==> config.mk <==
export PLATFORM = asap7
export DESIGN_NAME = freq_div_ratio_ctrl
export DESIGN_NICKNAME = d
export VERILOG_FILES = /design/src/rtl/freq_div_pkg.sv /design/src/rtl/freq_div_phase_ctr.sv /design/src/rtl/freq_div_ratio_ctrl.sv
export SDC_FILE = /design/constraint.sdc
export NUM_CORES = 1
export LEC_CHECK = 0
export BUFFER_PORTS_ARGS = -buffer_cell BUFx4_ASAP7_75t_R
export CORE_MARGIN = 1.5
export CORE_UTILIZATION = 44
export CORNER = TC
export DETAILED_ROUTE_END_ITERATION = 10
export MAX_ROUTING_LAYER = M5
export PLACE_DENSITY = 0.74
export SETUP_SLACK_MARGIN = 20.0
export SLEW_MARGIN = 10
export SYNTH_ARGS = -nofsm -noshare
export SYNTH_HDL_FRONTEND = slang
export SYNTH_SLANG_ARGS = --single-unit
==> constraint.sdc <==
# times in ps, capacitances in fF
create_clock -name clk -period 240 [get_ports clk]
set_input_delay 12 -clock clk [delete_from_list [all_inputs] [get_ports clk]]
set_output_delay 12 -clock clk [all_outputs]
set_load 1 [all_outputs]
==> src/rtl/freq_div_pkg.sv <==
// Shared types and defaults for the frequency divider and its ratio controller.
package freq_div_pkg;

  localparam int W_DEFAULT             = 4;
  localparam int DEFAULT_RATIO_DEFAULT = 7;
  localparam int RATIO_MIN             = 2;

  typedef enum logic [1:0] {
    LOAD,
    RUN,
    DRAIN,
    HALT
  } state_t;

endpackage

==> src/rtl/freq_div_phase_ctr.sv <==
// Tracks the divider phase while the divider runs and flags the last cycle of each period.
module freq_div_phase_ctr #(
  parameter int W = freq_div_pkg::W_DEFAULT
) (
  input  logic         clk,
  input  logic         reset,
  input  logic         run,
  input  logic [W-1:0] ratio,
  output logic         period_end
);

  logic [W-1:0] phase;

  assign period_end = run && (phase == ratio - 1'b1);

  // Phase restarts from zero whenever the divider is held in reset.
  always_ff @(posedge clk) begin
    if (!reset || !run) begin
      phase <= '0;
    end else if (period_end) begin
      phase <= '0;
    end else begin
      phase <= phase + 1'b1;
    end
  end

endmodule

==> src/rtl/freq_div_ratio_ctrl.sv <==
// Run-time ratio controller: validates change requests and reloads the divider on period boundaries.
module freq_div_ratio_ctrl
  import freq_div_pkg::*;
#(
  parameter int W             = W_DEFAULT,
  parameter int DEFAULT_RATIO = DEFAULT_RATIO_DEFAULT,
  parameter int RST_CYCLES    = 2
) (
  input  logic         clk,
  input  logic         reset,
  input  logic         en,
  input  logic         req_valid,
  input  logic [W-1:0] req_ratio,
  output logic         req_ready,
  output logic [W-1:0] div_mc,
  output logic         div_rst,
  output logic [W-1:0] cur_ratio,
  output logic         period_end,
  output logic         busy,
  output logic         done,
  output logic         err
);

  localparam int CW = (RST_CYCLES > 1) ? $clog2(RST_CYCLES) : 1;
  localparam logic [CW-1:0] LOAD_LAST = CW'(RST_CYCLES - 1);
  localparam logic [W-1:0]  DEF_RATIO = W'(DEFAULT_RATIO);
  localparam logic [W-1:0]  MIN_RATIO = W'(RATIO_MIN);

  state_t        state;
  logic [W-1:0]  pend;
  logic [CW-1:0] load_cnt;
  logic          from_req;
  logic          run;
  logic          accept;

  // The divider keeps counting during DRAIN, so the boundary is tracked there too.
  assign run       = (state == RUN) || (state == DRAIN);
  assign req_ready = (state == RUN) && en && reset;
  assign accept    = req_valid && req_ready;

  freq_div_phase_ctr #(.W(W)) u_phase (
    .clk        (clk),
    .reset      (reset),
    .run        (run),
    .ratio      (cur_ratio),
    .period_end (period_end)
  );

  // div_mc is only rewritten on entry to LOAD, while div_rst is already high.
  always_ff @(posedge clk) begin
    if (!reset) begin
      state     <= LOAD;
      cur_ratio <= DEF_RATIO;
      div_mc    <= DEF_RATIO - 1'b1;
      div_rst   <= 1'b1;
      busy      <= 1'b1;
      done      <= 1'b0;
      err       <= 1'b0;
      pend      <= '0;
      load_cnt  <= '0;
      from_req  <= 1'b0;
    end else begin
      done <= 1'b0;
      err  <= 1'b0;
      if (!en) begin
        state    <= HALT;
        div_rst  <= 1'b1;
        busy     <= 1'b1;
        pend     <= '0;
        load_cnt <= '0;
        from_req <= 1'b0;
      end else begin
        case (state)
          LOAD: begin
            if (load_cnt == LOAD_LAST) begin
              state    <= RUN;
              div_rst  <= 1'b0;
              busy     <= 1'b0;
              done     <= from_req;
              from_req <= 1'b0;
              load_cnt <= '0;
            end else begin
              load_cnt <= load_cnt + 1'b1;
            end
          end
          RUN: begin
            if (accept) begin
              if (req_ratio < MIN_RATIO) begin
                err <= 1'b1;
              end else if (req_ratio == cur_ratio) begin
                done <= 1'b1;
              end else begin
                pend  <= req_ratio;
                state <= DRAIN;
                busy  <= 1'b1;
              end
            end
          end
          DRAIN: begin
            if (period_end) begin
              cur_ratio <= pend;
              div_mc    <= pend - 1'b1;
              div_rst   <= 1'b1;
              state     <= LOAD;
              from_req  <= 1'b1;
              load_cnt  <= '0;
            end
          end
          HALT: begin
            state    <= LOAD;
            div_mc   <= cur_ratio - 1'b1;
            load_cnt <= '0;
            from_req <= 1'b0;
          end
          default: state <= HALT;
        endcase
      end
    end
  end

endmodule

==> asap7_excerpts/config.mk <==
# Excerpt of asap7/config.mk
# The design's config.mk overrides what is set with ?=.
export DONT_USE_CELLS          = *x1p*_ASAP7* *xp*_ASAP7*
export DONT_USE_CELLS          += SDF* ICG*
export IO_PLACER_H             ?= M4
export IO_PLACER_V             ?= M5
export PLACE_DENSITY ?= 0.60
export MIN_ROUTING_LAYER       ?= M2
export MIN_CLK_ROUTING_LAYER   ?= M4
export MAX_ROUTING_LAYER       ?= M7
==> asap7_excerpts/tech.lef <==
# Excerpt of asap7/lef/asap7_tech_1x_201209.lef
LAYER M2
  TYPE ROUTING ;
  DIRECTION HORIZONTAL ;
  WIDTH 0.018 ;
  PITCH 0.045 0.036 ;
END M2
LAYER M3
  TYPE ROUTING ;
  DIRECTION VERTICAL ;
  PITCH 0.036 ;
  WIDTH 0.018 ;
END M3
LAYER M4
  TYPE ROUTING ;
  DIRECTION HORIZONTAL ;
  PITCH 0.048 ;
  WIDTH 0.024 ;
END M4
LAYER M5
  TYPE ROUTING ;
  DIRECTION VERTICAL ;
  PITCH 0.048 ;
  WIDTH 0.024 ;
END M5
LAYER M6
  TYPE ROUTING ;
  DIRECTION HORIZONTAL ;
  PITCH 0.064 ;
  WIDTH 0.032 ;
END M6
LAYER M7
  TYPE ROUTING ;
  DIRECTION VERTICAL ;
  PITCH 0.064 ;
  WIDTH 0.032 ;
  TYPE ROUTING ;
  DIRECTION VERTICAL ;
END M7
# Excerpt of asap7/lef/asap7sc7p5t_28_R_1x_220121a.lef
SITE asap7sc7p5t
  CLASS CORE ;
  SIZE 0.054 BY 0.270 ;
END asap7sc7p5t
==> asap7_excerpts/setRC.tcl <==
# Excerpt of asap7/setRC.tcl
# kohm/um and fF/um, for estimates until the routed wires are extracted.
set_layer_rc -layer M2 -resistance 4.62311E-02 -capacitance 1.84542E-01
set_layer_rc -layer M3 -resistance 3.63251E-02 -capacitance 1.53955E-01
set_layer_rc -layer M4 -resistance 2.03083E-02 -capacitance 1.89434E-01
set_layer_rc -layer M5 -resistance 1.93005E-02 -capacitance 1.71593E-01
set_layer_rc -layer M6 -resistance 1.18619E-02 -capacitance 1.76146E-01
set_layer_rc -layer M7 -resistance 1.25311E-02 -capacitance 1.47030E-01
set_wire_rc -signal -resistance 3.23151E-02 -capacitance 1.73323E-01
set_wire_rc -clock -resistance 5.13971E-02 -capacitance 1.44549E-01
==> asap7_excerpts/cells.lib <==
/* Parts of the Liberty data used for synthesis and timing (excerpt, values as in the source). It
   holds, for a selection of cell families, the type with the most total area after synthesis of run
   1. It also covers part of the worst setup path after synthesis of run 1. Delay tables are given
   for some arcs of that path. Where several tables fit an arc's edges, the slowest sets its delay;
   tables that set no delay on this path are left out. Further tables are examples, with their first
   few index points only. All files have the units and conditions of the first. Other cells,
   attributes and tables are omitted. */
/* asap7/lib/NLDM/asap7sc7p5t_AO_RVT_TT_nldm_211120.lib.gz */
library (asap7sc7p5t_AO_RVT_TT_nldm_211120) {
  delay_model : table_lookup;
  capacitive_load_unit (1,ff);
  leakage_power_unit : "1pW";
  time_unit : "1ps";
  voltage_unit : "1V";
  nom_temperature : 25;
  nom_voltage : 0.7;
  operating_conditions (PVT_0P7V_25C) {
    process : 1;
    temperature : 25;
    voltage : 0.7;
  }
  lu_table_template (delay_template_7x7_x1) {
    variable_1 : input_net_transition;
    variable_2 : total_output_net_capacitance;
  }
  power_lut_template (power_template_7x7_x1) {
    variable_1 : input_transition_time;
    variable_2 : total_output_net_capacitance;
  }
  cell (AO21x1_ASAP7_75t_R) {
    area : 0.08748;
    leakage_power () {
      value : 121.333;
    }
    pin (Y) {
      direction : output;
      function : "(A1 * A2) + (B)";
      internal_power () {
        related_pin : "B";
        when : "(!A1 * !A2)";
        rise_power (power_template_7x7_x1) {
          index_1 ("5, 10");
          index_2 ("0.72, 1.44");
          values ( \
            "0.101072, 0.105126", \
            "0.096912, 0.100737" \
          );
        }
      }
    }
    pin (A1) {
      direction : input;
      capacitance : 0.556025;
      rise_capacitance : 0.556025;
      fall_capacitance : 0.547479;
    }
    pin (A2) {
      direction : input;
      capacitance : 0.57002;
      rise_capacitance : 0.57002;
      fall_capacitance : 0.56961;
    }
    pin (B) {
      direction : input;
      capacitance : 0.570737;
      rise_capacitance : 0.56451;
      fall_capacitance : 0.570737;
    }
  }
  cell (AOI211x1_ASAP7_75t_R) {
    area : 0.17496;
    pin (Y) {
      direction : output;
      function : "(!A1 * !B * !C) + (!A2 * !B * !C)";
      timing () {
        related_pin : "C";
        timing_sense : negative_unate;
        timing_type : combinational;
        when : "(!A1 * A2 * !B)";
        cell_rise (delay_template_7x7_x1) {
          index_1 ("5, 10, 20, 40, 80, 160, 320");
          index_2 ("0.72, 1.44, 2.88, 5.76, 11.52, 23.04, 46.08");
          values ( \
            "12.1539, 16.4397, 24.8735, 41.5885, 74.89, 141.411, 274.395", \
            "13.4373, 17.7843, 26.2581, 42.9843, 76.292, 142.801, 275.801", \
            "16.3941, 20.7176, 29.0592, 45.8509, 79.2065, 145.745, 278.644", \
            "20.5905, 26.1883, 35.379, 52.1181, 85.2493, 151.682, 284.537", \
            "26.3562, 33.3653, 45.5311, 64.6842, 97.8609, 164.115, 296.706", \
            "33.6844, 43.0534, 58.83, 83.6866, 122.851, 188.276, 321.733", \
            "43.1172, 55.4571, 75.9974, 108.692, 159.638, 238.019, 371.806" \
          );
        }
      }
    }
    pin (A1) {
      direction : input;
      capacitance : 0.821352;
      rise_capacitance : 0.813361;
      fall_capacitance : 0.821352;
    }
    pin (A2) {
      direction : input;
      capacitance : 0.905058;
      rise_capacitance : 0.889274;
      fall_capacitance : 0.905058;
    }
    pin (B) {
      direction : input;
      capacitance : 0.880672;
      rise_capacitance : 0.866963;
      fall_capacitance : 0.880672;
    }
    pin (C) {
      direction : input;
      capacitance : 0.96419;
      rise_capacitance : 0.96419;
      fall_capacitance : 0.96351;
    }
  }
}
/* asap7/lib/NLDM/asap7sc7p5t_INVBUF_RVT_TT_nldm_220122.lib.gz */
library (asap7sc7p5t_INVBUF_RVT_TT_nldm_211120) {
  cell (INVx1_ASAP7_75t_R) {
    area : 0.04374;
    leakage_power () {
      value : 51.1588;
    }
    pin (Y) {
      direction : output;
      function : "!A";
    }
    pin (A) {
      direction : input;
      capacitance : 0.619928;
      rise_capacitance : 0.619928;
      fall_capacitance : 0.619647;
    }
  }
}
/* asap7/lib/NLDM/asap7sc7p5t_OA_RVT_TT_nldm_211120.lib.gz */
library (asap7sc7p5t_OA_RVT_TT_nldm_211120) {
  cell (OA211x2_ASAP7_75t_R) {
    area : 0.11664;
    leakage_power () {
      value : 158.446;
    }
    pin (Y) {
      direction : output;
      function : "(A1 * B * C) + (A2 * B * C)";
    }
    pin (A1) {
      direction : input;
      capacitance : 0.488092;
      rise_capacitance : 0.483123;
      fall_capacitance : 0.488092;
    }
    pin (A2) {
      direction : input;
      capacitance : 0.516908;
      rise_capacitance : 0.516651;
      fall_capacitance : 0.516908;
    }
    pin (B) {
      direction : input;
      capacitance : 0.393812;
      rise_capacitance : 0.393812;
      fall_capacitance : 0.387549;
    }
    pin (C) {
      direction : input;
      capacitance : 0.404454;
      rise_capacitance : 0.404454;
      fall_capacitance : 0.395856;
    }
  }
}
/* asap7/lib/NLDM/asap7sc7p5t_SEQ_RVT_TT_nldm_220123.lib */
library (asap7sc7p5t_SEQ_RVT_TT_nldm_220123) {
  lu_table_template (delay_template_7x7) {
    variable_1 : input_net_transition;
    variable_2 : total_output_net_capacitance;
  }
  power_lut_template (passive_power_template_7x1) {
    variable_1 : input_transition_time;
  }
  cell (DFFHQNx1_ASAP7_75t_R) {
    area : 0.2916;
    leakage_power () {
      value : 229.737;
    }
    pin (QN) {
      direction : output;
      function : "IQN";
      timing () {
        related_pin : "CLK";
        timing_sense : non_unate;
        timing_type : rising_edge;
        cell_rise (delay_template_7x7) {
          index_1 ("5, 10, 20, 40, 80, 160, 320");
          index_2 ("0.72, 1.44, 2.88, 5.76, 11.52, 23.04, 46.08");
          values ( \
            "46.8856, 51.7585, 59.6949, 73.0025, 96.6372, 142.289, 233.065", \
            "48.6113, 53.4897, 61.4278, 74.7336, 98.3684, 144.016, 234.801", \
            "51.8696, 56.7494, 64.6866, 77.9935, 101.628, 147.28, 238.056", \
            "57.2704, 62.1524, 70.0953, 83.3979, 107.046, 152.682, 243.462", \
            "64.7174, 69.5804, 77.5282, 90.8352, 114.478, 160.117, 250.894", \
            "74.8327, 79.7006, 87.6505, 100.964, 124.6, 170.263, 261.046", \
            "88.0252, 92.9301, 100.866, 114.184, 137.832, 183.475, 274.383" \
          );
        }
      }
    }
    pin (CLK) {
      direction : input;
      capacitance : 0.474736;
      rise_capacitance : 0.474467;
      fall_capacitance : 0.474736;
      internal_power () {
        when : "(!D * !QN)";
        fall_power (passive_power_template_7x1) {
          index_1 ("5, 10, 20");
          values ( \
            "0.573837, 0.570405, 0.564506" \
          );
        }
      }
    }
    pin (D) {
      direction : input;
      capacitance : 0.558822;
      rise_capacitance : 0.558822;
      fall_capacitance : 0.555706;
    }
    ff (IQN,IQNN) {
      clocked_on : "CLK";
      next_state : "!D";
    }
  }
}
/* asap7/lib/NLDM/asap7sc7p5t_SIMPLE_RVT_TT_nldm_211120.lib.gz */
library (asap7sc7p5t_SIMPLE_RVT_TT_nldm_211120) {
  lu_table_template (delay_template_7x7_x1) {
    variable_1 : input_net_transition;
    variable_2 : total_output_net_capacitance;
  }
  cell (XNOR2x2_ASAP7_75t_R) {
    area : 0.16038;
    leakage_power () {
      value : 236.537;
    }
    pin (Y) {
      direction : output;
      function : "(A * B) + (!A * !B)";
      timing () {
        related_pin : "A";
        timing_sense : negative_unate;
        timing_type : combinational;
        when : "!B";
        cell_fall (delay_template_7x7_x1) {
          index_1 ("5, 10, 20, 40, 80, 160, 320");
          index_2 ("1.44, 2.88, 5.76, 11.52, 23.04, 46.08, 92.16");
          values ( \
            "33.7579, 37.3899, 43.3129, 53.5728, 72.7378, 110.312, 185.249", \
            "35.4331, 39.0641, 44.9863, 55.2455, 74.4097, 111.992, 186.924", \
            "38.5392, 42.1549, 48.0828, 58.3498, 77.499, 115.112, 190.009", \
            "43.2003, 46.8208, 52.7563, 63.0091, 82.1655, 119.729, 194.633", \
            "49.7252, 53.332, 59.2533, 69.5114, 88.6644, 126.248, 201.152", \
            "58.8622, 62.4794, 68.371, 78.6378, 97.7908, 135.354, 210.265", \
            "71.2935, 74.9309, 80.8722, 91.1712, 110.349, 147.915, 223.079" \
          );
        }
      }
    }
    pin (A) {
      direction : input;
      capacitance : 0.972655;
      rise_capacitance : 0.968393;
      fall_capacitance : 0.972655;
    }
    pin (B) {
      direction : input;
      capacitance : 0.940348;
      rise_capacitance : 0.940348;
      fall_capacitance : 0.83577;
    }
  }
}
## Use of the excerpt's cells after synthesis of run 1

Cells by type:

| cell type | number | total area (um2) |
|---|---|---|
| DFFHQNx1 | 24 | 6.998 |
| AO21x1 | 20 | 1.750 |
| OA211x2 | 11 | 1.283 |
| XNOR2x2 | 8 | 1.283 |
| INVx1 | 27 | 1.181 |
| AOI211x1 | 3 | 0.525 |
| other types (22) | 74 | 8.223 |
| total | 167 | 21.243 |

## Slew, load and delay along the worst setup path after synthesis of run 1

Ideal clock, no wire load.

- Path type: flip-flop to flip-flop
- Clock arrival at the launching flip-flop: 0.0 ps

Arc by arc:

| cell type | arc | transitions | input slew (ps) | fanout | load (fF) | arc delay (ps) |
|---|---|---|---|---|---|---|
| DFFHQNx1 | CLK -> QN | rise -> rise | 0.0 | 4 | 3.37 | 60.2 |
| XNOR2x2 | A -> Y | rise -> fall | 41.2 | 2 | 1.08 | 42.5 |
| AND4x1 | D -> Y | fall -> fall | 11.1 | 2 | 1.82 | 22.2 |
| AOI211x1 | C -> Y | fall -> rise | 15.6 | 9 | 4.71 | 38.5 |
| OA211x2 | A1 -> Y | rise -> rise | 69.0 | 4 | 2.08 | 44.2 |
| AND3x1 | A -> Y | rise -> rise | 18.4 | 1 | 0.56 | 24.8 |

- Data arrival time: 232.4 ps
- Data required time: 219.7 ps
- Setup slack: -12.6 ps

==> results of run 1 <==
[kinds of logic (layout without fill, tap and decap cells)]
family          Yosys count  in the layout  share of synthesized area
flops                    24             24                      0.329
compound gates           49             49                      0.266
simple gates             49             49                      0.222
buf+inv                  31             90                     0.0762
xor+xnor                 14             14                      0.106
[path summary, 6_finish.rpt]
kind,slack (ps),start,end
max,-42,cur_ratio[0]$_SDFFE_PN1P_,period_end
min,10,req_valid,err$_SDFF_PN0_
max reg2reg,-40,u_phase.phase[3]$_SDFF_PP0_,cur_ratio[3]$_SDFFE_PN0P_
min reg2reg,70,from_req$_SDFFE_PN0P_,done$_SDFF_PN0_
[cell usage after synthesis]
cell      number  area share
INVx1         27       0.056
DFFHQNx1      24        0.33
AO21x1        20       0.082
OA211x2       11       0.060
AND2x2        10       0.041
NAND2x1       10       0.041
OR3x1         10       0.041
AND3x1         9       0.037
XNOR2x2        8       0.060
OA21x2         5       0.024
XOR2x2         5       0.038
AO211x2        3       0.033
AOI211x1       3       0.025
NOR2x1         3       0.012
AOI21x1        2       0.011
BUFx2          2      0.0069
BUFx6f         2       0.014
OAI21x1        2       0.011
OR2x2          2      0.0082
AND3x4         1      0.0096
AND4x1         1      0.0048
AND5x2         1       0.014
AO21x2         1      0.0048
AO221x2        1      0.0075
NAND3x1        1      0.0075
OAI22x1        1      0.0069
OR4x2          1      0.0055
XNOR2x1        1      0.0082
[worst max-delay path, delay by kind of cell (launching register included)]
kind / cells / cell delay (ps)
buf+inv: 1 / 16
compound gates: 1 / 29
flops: 1 / 79
simple gates: 3 / 94
[flip-flops by register name, summed over array words and instances, names as in the netlist]
register	cells
cur_ratio	4
from_req	1
div_rst	1
pend	4
load_cnt	1
div_mc	4
err	1
u_phase.phase	4
busy	1
done	1
state	2
[layout by cell type (no fill, tap or decap), types with 3 or more instances in the layout]
| master | netlist | final |
|---|---|---|
| BUFx3 | 0 | 28 |
| INVx1 | 27 | 24 |
| DFFHQNx1 | 24 | 23 |
| AO21x1 | 20 | 20 |
| BUFx4 | 0 | 18 |
| BUFx2 | 2 | 12 |
| OA211x2 | 11 | 11 |
| AND2x2 | 10 | 10 |
| OR3x1 | 10 | 10 |
| AND3x1 | 9 | 9 |
| XNOR2x2 | 8 | 8 |
| NAND2x1 | 10 | 8 |
| XOR2x2 | 5 | 5 |
| OA21x2 | 5 | 5 |
| AO211x2 | 3 | 3 |
| NOR2x1 | 3 | 3 |
| AOI211x1 | 3 | 3 |
| BUFx6f | 2 | 3 |
[report_power, final]
group	internal [mW]	switching (mW)	leakage (nW)	total, mW
combinational	0.0203	0.0173	25.7	0.0377
sequential	0.120	0.00194	5.29	0.122
clock	0.0148	0.0393	0.281	0.0541
[final cells by class]
| type | count | area (µm²) |
|---|---|---|
| clock buffer | 3 | 0.219 |
| clock inverter | 1 | 0.0729 |
| fill | 228 | 18.4 |
| inverter | 27 | 1.25 |
| multi-input combinational | 112 | 12.7 |
| sequential | 24 | 7.01 |
| tap | 50 | 1.46 |
| timing repair buffer | 59 | 5.50 |
[what timing repair did]
item / 4_1_cts / 5_1_grt
endpoints found under the hold margin: 9 / 1
hold buffers: 8 / 1
endpoints found under the setup margin: 25 / 26
gates resized for setup: 5 / 7
setup buffers: 11 / 6
pin swaps: 16 / 7
[layer usage]
layer / routed length (µm) / up-vias / GRT usage
M6: 0 / 0 / -
M1: - / 684 / -
M5: 9 / 0 / 0.0145
M7: 0 / - / -
M2: 164 / 892 / 0.120
M3: 225 / 89 / 0.113
M4: 38 / 11 / 0.0177
==> out/results.tsv, run 1 <==
stage	metric	value	unit
status	run_status	finished, violations left	
status	violations	setup timing	
finish	diodes	0	
placed_design	hpwlAfterDp	335	µm
worst_hold_path	whs_path_depth	4	
global_route	grt_pass1_vias	1578	
power_and_ir_drop	power_density	7570	nW/µm²
clocking	clk_path_buf_depth	2	
timing	tightest_slew	85.4	ps
synthesis	syn_avg_cell_area	0.127	µm²
drt	vias	1676	
placed_design	place_congestion	0.556	
finish	finalNonFillerCells	276	
setup_path	worstPathCellList	AND3x1 -> AND3x1 -> AO211x2 -> AND3x4 -> BUFx6f	
drt	firstDrtPassIters	2	
global_route	grt_max_degree	15	
floorplan	core_area	46.7	µm²
power_and_ir_drop	irDropWorstVdd	2.05	mV
timing	whs	10.3	ps
drt	drt-initial-drc-count	56	
timing	finalHoldViolations	0	
setup_path	worstSetupStartpointType	flip-flop	
floorplan	io_pins	22	
setup_path	cp.required	228	ps
clocking	cts_max_level	1	
setup_path	critPathSlowestCell	DFFHQNx1	
clocking	clock-root-buffer	BUFx2	
timing	drv_slew	0	
power_and_ir_drop	finalPower	0.214	mW
drt	drtAntennaViolNets	0	
clocking	clock_latency	51	ps
clocking	cts.sink_count	24	
timing	finalClockSkew	4.95	ps
drt	drt_wl_total	438	µm
floorplan	die_h	9.95	µm
placed_design	portBuffers	21	
setup_path	path_class	flip-flop to output pin	
synthesis	yosys_warnings	1	
drt	drc_errors	0	
synthesis	synth_nets	175	
drt	viasPerCell	6.07	
finish	finalInstanceArea	28.3	µm²
timing	min_period_over_period	1.18	
synthesis	ys_ff_latch	24	
run	max-cap-violations	0	
synthesis	synth_cell_types	28	
finish	final_layout_size_suffix_gt1_frac	0.522	
timing	fin_crit	282	ps
floorplan	initial_core_util	0.455	
global_route	grtUsageTotal	0.0714	
worst_hold_path	min_path_type	input pin to flip-flop	
placed_design	dp_cells	246	
setup_path	path_max_fanout	4	
global_route	overflow	0	
clocking	cts_buffers	3	
finish	layout.nets	235	
floorplan	rows	25	
setup_path	slowest_delay	79	ps
timing	max_clock_freq	3.55	GHz
setup_path	cp.arrival	270	ps
power_and_ir_drop	leakagePower	31.3	nW
clocking	cts_tree	built	
synthesis	seq_area_frac_synth	0.329	
setup_path	end_kind	output pin	
placed_design	place_area	25.5	µm²
floorplan	die_w	9.95	µm
timing	setup_ws	-42.0	ps
timing	rsz0062_at_grt	true	
timing	final.setup.tns	-650	ps
finish	areaGrowthSynthToFinish	33.0	%
global_route	grt_pass1_wl	709	µm
synthesis	synth_cells	167	
placed_design	pre_cts_ws	-30.0	ps
timing	setup_viol	24	
floorplan	die_area	99.0	µm²
setup_path	r2r_cells	7	
synthesis	syn_area	21.2	µm²
drt	wl_per_cell	1.59	µm
finish	post-route-util	0.606	
timing	max_slew_margin	0.733	
setup_path	cp_common_cell	AND3x1	
clocking	path_clk_slew	46	ps
No activity file was read; power rests on OpenSTA's default activity.
==> inputs of run 2 (changes only) <==
ABC_AREA = 1   (was not set)
PLACE_DENSITY = 0.73   (was 0.74)
==> run 2 against run 1 <==
Compared with the run above: the flow still finishes with violations (setup timing); flip-flop and latch count stayed put; synthesized cell count is 10% higher; via count is 2.7% lower.
==> out/results.tsv, run 2 <==
stage	metric	value	unit
synthesis	synthXorXnorAreaFrac	0.0624	
drt	wl_per_cell	1.40	µm
drt	drtAntennaViolNets	0	
synthesis	syn_avg_cell_area	0.126	µm²
placed_design	pre_cts_ws	-36.1	ps
synthesis	ys.flop_type	DFFHQNx1	
setup_path	cp.arrival	338	ps
synthesis	async_reset_ff_frac	0	
timing	max_slew_margin	0.639	
floorplan	rows	26	
timing	setup_ws	-57.4	ps
drt	viasPerCell	5.36	
timing	fin_crit	297	ps
synthesis	synth_cell_types	25	
global_route	grt_max_degree	14	
worst_hold_path	hold_end	pend[3]$_SDFFE_PN0P_	
setup_path	rrSetupSlack	-57	ps
synthesis	seq_area_frac_synth	0.303	
setup_path	reg2reg_to	div_mc[2]$_SDFFE_PN1P_	
synthesis	ys_ff_latch	24	
setup_path	cp.required	281	ps
setup_path	end_kind	flip-flop	
synthesis	synth_top_area_share	0.303	
synthesis	synth_comb_area_leader	simple AND/OR/NAND/NOR gates	
setup_path	path_class	flip-flop to flip-flop	
synthesis	ys_top_cells_by_area	DFFHQNx1, NAND2x2, AOI21x1	
power_and_ir_drop	power_density	7450	nW/µm²
setup_path	r2r_cells	10	
timing	tightest_slew	115	ps
clocking	cts_max_level	1	
timing	finalHoldViolations	0	
setup_path	crit_path_start	cur_ratio[2]$_SDFFE_PN1P_	
timing	whs	3.31	ps
setup_path	critPathSlowestCell	DFFHQNx2	
timing	rsz0062_at_grt	true	
synthesis	synth_compound_area_frac	0.202	
clocking	cts_tree	built	
timing	finalClockSkew	4.61	ps
status	violations	setup timing	
finish	final_layout_size_suffix_gt1_frac	0.548	
floorplan	die_h	10.2	µm
timing	max_clock_freq	3.36	GHz
setup_path	cp_common_cell	NAND2x2	
setup_path	slowest_delay	85	ps
floorplan	io_pins	22	
global_route	grt_pass1_wl	703	µm
placed_design	place_congestion	0.522	
timing	final.setup.tns	-969	ps
drt	drt_wl_total	425	µm
global_route	overflow	0	
floorplan	die_w	10.2	µm
timing	drv_slew	0	
floorplan	die_area	105	µm²
run	max-cap-violations	0	
clocking	cts_buffers	3	
placed_design	portBuffers	21	
global_route	grt_pass1_vias	1642	
clocking	cts.sink_count	24	
finish	final_cell_mix	BUFx3, INVx1, DFFHQNx1	
status	run_status	finished, violations left	
clocking	path_clk_slew	42	ps
placed_design	hpwlAfterDp	344	µm
power_and_ir_drop	leakagePower	34.8	nW
synthesis	post-synth-top-count-cell	INVx1	
setup_path	rr_startpoint	cur_ratio[2]$_SDFFE_PN1P_	
clocking	clk_path_buf_depth	2	
worst_hold_path	min_path_type	input pin to flip-flop	
placed_design	place_area	29.0	µm²
synthesis	netlist_top_cells_count	INVx1, DFFHQNx1, NOR2x1, AOI21x1	
setup_path	worstSetupStartpointType	flip-flop	
global_route	grtUsageTotal	0.0689	
power_and_ir_drop	irDropWorstVdd	2.61	mV
clocking	clock_latency	49	ps
synthesis	synth_nets	192	
timing	min_period_over_period	1.24	
synthesis	synth_area_leader_cell	DFFHQNx1	
synthesis	synth_cells	184	
finish	areaGrowthSynthToFinish	37.3	%
drt	firstDrtPassIters	2	
worst_hold_path	worstHoldStart	req_ratio[3]	
drt	drt-initial-drc-count	14	
synthesis	yosys_warnings	1	
clocking	clock-root-buffer	BUFx2	
finish	layout.nets	261	
setup_path	worstPathCellList	AOI21x1 -> BUFx3 -> OAI21x1 -> NAND2x1 -> NAND2x2 -> BUFx6f -> OAI21x1 -> NAND2x2 -> OR2x2 -> NAND2x2	
synthesis	synth_fa_ha_area_frac	0	
synthesis	yosys.area_share.simple	0.343	
finish	nFillCells	269	
drt	drc_errors	0	
finish	finalInstanceArea	31.7	µm²
synthesis	syn_area	23.1	µm²
drt	vias	1630	
setup_path	path_max_fanout	8	
timing	setup_viol	24	
finish	diodes	0	
worst_hold_path	whs_path_depth	3	
floorplan	core_area	50.8	µm²
finish	final_common_cell	BUFx3	
floorplan	initial_core_util	0.455	
==> run 2: layer usage <==
metal  vias up  routed length (µm)  track usage
M7           -                   0            -
M6           0                   0            -
M1         712                   -            -
M3          57                 215        0.113
M2         846                 164        0.113
M4          15                  26       0.0103
M5           0                  19       0.0201
==> run 2: what timing repair did <==
action | 4_1_cts | 5_1_grt
endpoints found under the hold margin | 4 | 2
pin swaps | 11 | 24
resized for setup | 12 | 12
endpoints found under the setup margin | 25 | 25
hold buffers | 6 | 2
setup buffers | 7 | 2
==> run 2: area by class of cell <==
class | count | area (µm²) | share of cell area
multi-input cells | 124 | 14.7 | 0.462
inverters | 33 | 1.59 | 0.0501
flip-flops and latches | 24 | 7.01 | 0.221
well taps | 52 | 1.52 | 0.0478
clock buffers | 4 | 0.292 | 0.00919
repair buffers | 67 | 6.66 | 0.210
==> run 2: critical path, delay by kind of cell, from the launching register on <==
family,cells,cell delay [ps]
DFF,1,85
AOI/OAI and AO/OA,3,57
and+or+nand+nor,5,100
buffers and inverters,2,43
==> run 2: worst max path at each step <==
stage                                       end  slack, ps  depth (start not counted)
floorplan                div_mc[1]$_SDFFE_PN1P_        -34                          8
global placement    u_phase.phase[1]$_SDFF_PP0_        -32                         10
detailed placement  u_phase.phase[1]$_SDFF_PP0_        -36                         10
CTS                       from_req$_SDFFE_PN0P_        -50                         10
global route             div_mc[2]$_SDFFE_PN1P_        -67                         10
finish                   div_mc[2]$_SDFFE_PN1P_        -57                         10
==> run 2: cell families (layout without fill, tap and decap cells) <==
| kind of cell | Yosys count | after routing |
|---|---|---|
| AND/OR/NAND/NOR | 72 | 72 |
| AO/OA/AOI/OAI | 43 | 43 |
| buffers and inverters | 36 | 104 |
| flip-flops | 24 | 24 |
| XOR/XNOR | 9 | 9 |
==> run 2: power by group <==
group          leakage, nW  switching, mW  internal [mW]
Clock                0.273         0.0361         0.0171
Combinational         29.2         0.0295         0.0299
Sequential            5.30        0.00202          0.122
Total                 34.8         0.0676          0.169
==> run 2: through the flow <==
stage	power [mW]	util	instances
global route	0.243	0.625	304
finish	0.237	0.625	304
detailed placement	0.185	0.572	283
floorplan	0.168	-	184
global placement	0.185	0.572	283
CTS	0.237	0.610	300
==> inputs of run 3 (changes only) <==
CTS_BUF_LIST = BUFx4_ASAP7_75t_R   (was not set)
==> run 3 against run 2 <==
Compared with the run above: the flow still finishes with violations (setup timing); sequential power is essentially flat; clock power grew 25%; die area did not move; design area is 0.18% lower; worst setup slack gained 5.3 ps; routed wire length is 0.24% higher; cell count decreased by 1.3%; combinational power shrank 1%; register-to-register slack gained 5 ps; via count is 0.18% lower; utilization is 0.11 points lower.
==> out/results.tsv, run 3 (same netlist as run 2, synthesis figures left out) <==
stage	metric	value	unit
drt	drt-initial-drc-count	6	
drt	wl_per_cell	1.42	µm
global_route	top_usage_layer	M2	
timing	tightest_slew	116	ps
floorplan	die_area	105	µm²
setup_path	r2r_cells	10	
global_route	overflow	0	
global_route	gr-usage-m4	0.00989	
finish	nFillCells	279	
worst_hold_path	whs_path_depth	4	
status	run_status	finished, violations left	
clocking	cts_tree	built	
drt	drt_wl_total	426	µm
placed_design	hpwlAfterDp	344	µm
setup_path	path_class	flip-flop to flip-flop	
timing	whs	0.814	ps
timing	setup_ws	-52.1	ps
drt	vias	1627	
status	violations	setup timing	
drt	firstDrtPassIters	2	
timing	max_slew_margin	0.637	
timing	setup_viol	24	
setup_path	rr_startpoint	cur_ratio[2]$_SDFFE_PN1P_	
finish	final_layout_size_suffix_gt1_frac	0.540	
timing	rsz0062_at_grt	true	
timing	finalClockSkew	2.81	ps
floorplan	io_pins	22	
drt	viasPerCell	5.42	
setup_path	reg2reg_to	div_mc[2]$_SDFFE_PN1P_	
floorplan	rows	26	
clocking	path_clk_slew	27	ps
global_route	grtUsageTotal	0.0697	
floorplan	die_h	10.2	µm
placed_design	dp_cells	283	
setup_path	path_max_fanout	8	
global_route	grt_pass1_wl	711	µm
finish	layout.nets	257	
worst_hold_path	worstHoldStart	reset	
timing	fin_crit	292	ps
global_route	grt_max_degree	14	
setup_path	rrSetupSlack	-52	ps
global_route	gr-usage-m2	0.116	
floorplan	die_w	10.2	µm
power_and_ir_drop	leakagePower	35.0	nW
setup_path	cp.required	284	ps
floorplan	initial_core_util	0.455	
clocking	cts_max_level	1	
run	max-cap-violations	0	
power_and_ir_drop	irDropWorstVdd	2.38	mV
finish	final_cell_mix	BUFx3, INVx1, DFFHQNx1, BUFx4, NAND2x2	
floorplan	core_area	50.8	µm²
setup_path	end_kind	flip-flop	
drt	drtAntennaViolNets	0	
finish	ff_latch_area	7.01	µm²
clocking	clock_latency	54	ps
finish	final_common_cell	BUFx3	
timing	min_period_over_period	1.22	
global_route	grtUsagem3	0.113	
setup_path	cp.arrival	336	ps
clocking	clock-root-buffer	BUFx4	
finish	finalInstanceArea	31.7	µm²
worst_hold_path	min_path_type	input pin to flip-flop	
clocking	cts_buffers	3	
placed_design	portBuffers	21	
timing	finalHoldViolations	0	
global_route	grt_pass1_vias	1636	
power_and_ir_drop	power_density	7880	nW/µm²
setup_path	crit_path_start	cur_ratio[2]$_SDFFE_PN1P_	
timing	max_clock_freq	3.42	GHz
setup_path	worstSetupStartpointType	flip-flop	
finish	multiInputGateArea	14.7	µm²
finish	areaGrowthSynthToFinish	37.0	%
placed_design	place_area	29.0	µm²
worst_hold_path	hold_end	div_mc[3]$_SDFFE_PN0P_	
drt	drc_errors	0	
clocking	clk_path_buf_depth	2	
clocking	cts.sink_count	24	
timing	drv_slew	0	
finish	finalNonFillerCells	300	
finish	diodes	0	
placed_design	place_congestion	0.522	
==> run 3: cell types whose count changed in the layout (fill, tap and decap cells not counted), sizes merged <==
cell	change
BUF	-4
==> run 3: stage by stage <==
| stage | worst slack [ps] | util | total power [mW] | setup TNS [ps] |
|---|---|---|---|---|
| 2_1_floorplan | -34.1 | - | 0.168 | -336 |
| 3_3_place_gp | -32.0 | 0.572 | 0.185 | -571 |
| 3_5_place_dp | -36.1 | 0.572 | 0.185 | -638 |
| 4_1_cts | -47.8 | 0.611 | 0.250 | -845 |
| 5_1_grt | -62.5 | 0.624 | 0.256 | -1045 |
| 6_report | -52.1 | 0.624 | 0.250 | -835 |
==> run 3: power by group <==
group	switching, mW	internal [mW]
Sequential	0.00207	0.122
Clock	0.0363	0.0302
Combinational	0.0294	0.0294
==> run 3: how the worst max path moves through the flow <==
stage / to / slack, ps / cells after the start
after floorplan: div_mc[1]$_SDFFE_PN1P_ / -34 / 8
after global placement: u_phase.phase[1]$_SDFF_PP0_ / -32 / 10
after detailed placement: u_phase.phase[1]$_SDFF_PP0_ / -36 / 10
after CTS: period_end / -48 / 8
after global routing: div_mc[2]$_SDFFE_PN1P_ / -62 / 10
final: div_mc[2]$_SDFFE_PN1P_ / -52 / 10
==> run 3: area by class of cell <==
cell class	instances	area share
Sequential cell	24	0.221
Inverter	33	0.0502
Clock buffer	4	0.0129
Multi-Input combinational cell	124	0.465
Timing Repair Buffer	63	0.203
Tap cell	52	0.0479
==> run 3: timing repair <==
action | in CTS | in global routing
setup endpoints to repair | 25 | 25
pin swaps | 12 | 26
hold buffers | 4 | 0
setup buffers | 7 | 2
hold endpoints to repair | 2 | 0
gates resized for setup | 11 | 14
==> run 3: critical path, stage by stage (launching register included) <==
cell and delay, ps:
DFFHQNx2 80, AOI21x1 26, BUFx3 23, OAI21x1 10
NAND2x1 18, NAND2x2 14, BUFx3 21, OAI21x1 21
NAND2x2 23, OR2x2 31, NAND2x2 12
==> run 3: metal layers <==
metal  wire [µm]  vias to the layer above  part of all wire
M2           164                      857              0.38
M3           222                       54              0.52
M1             -                      703                 -
M7             0                        -                 0
M4            24                       13             0.056
M5            15                        0             0.035
M6             0                        0                 0
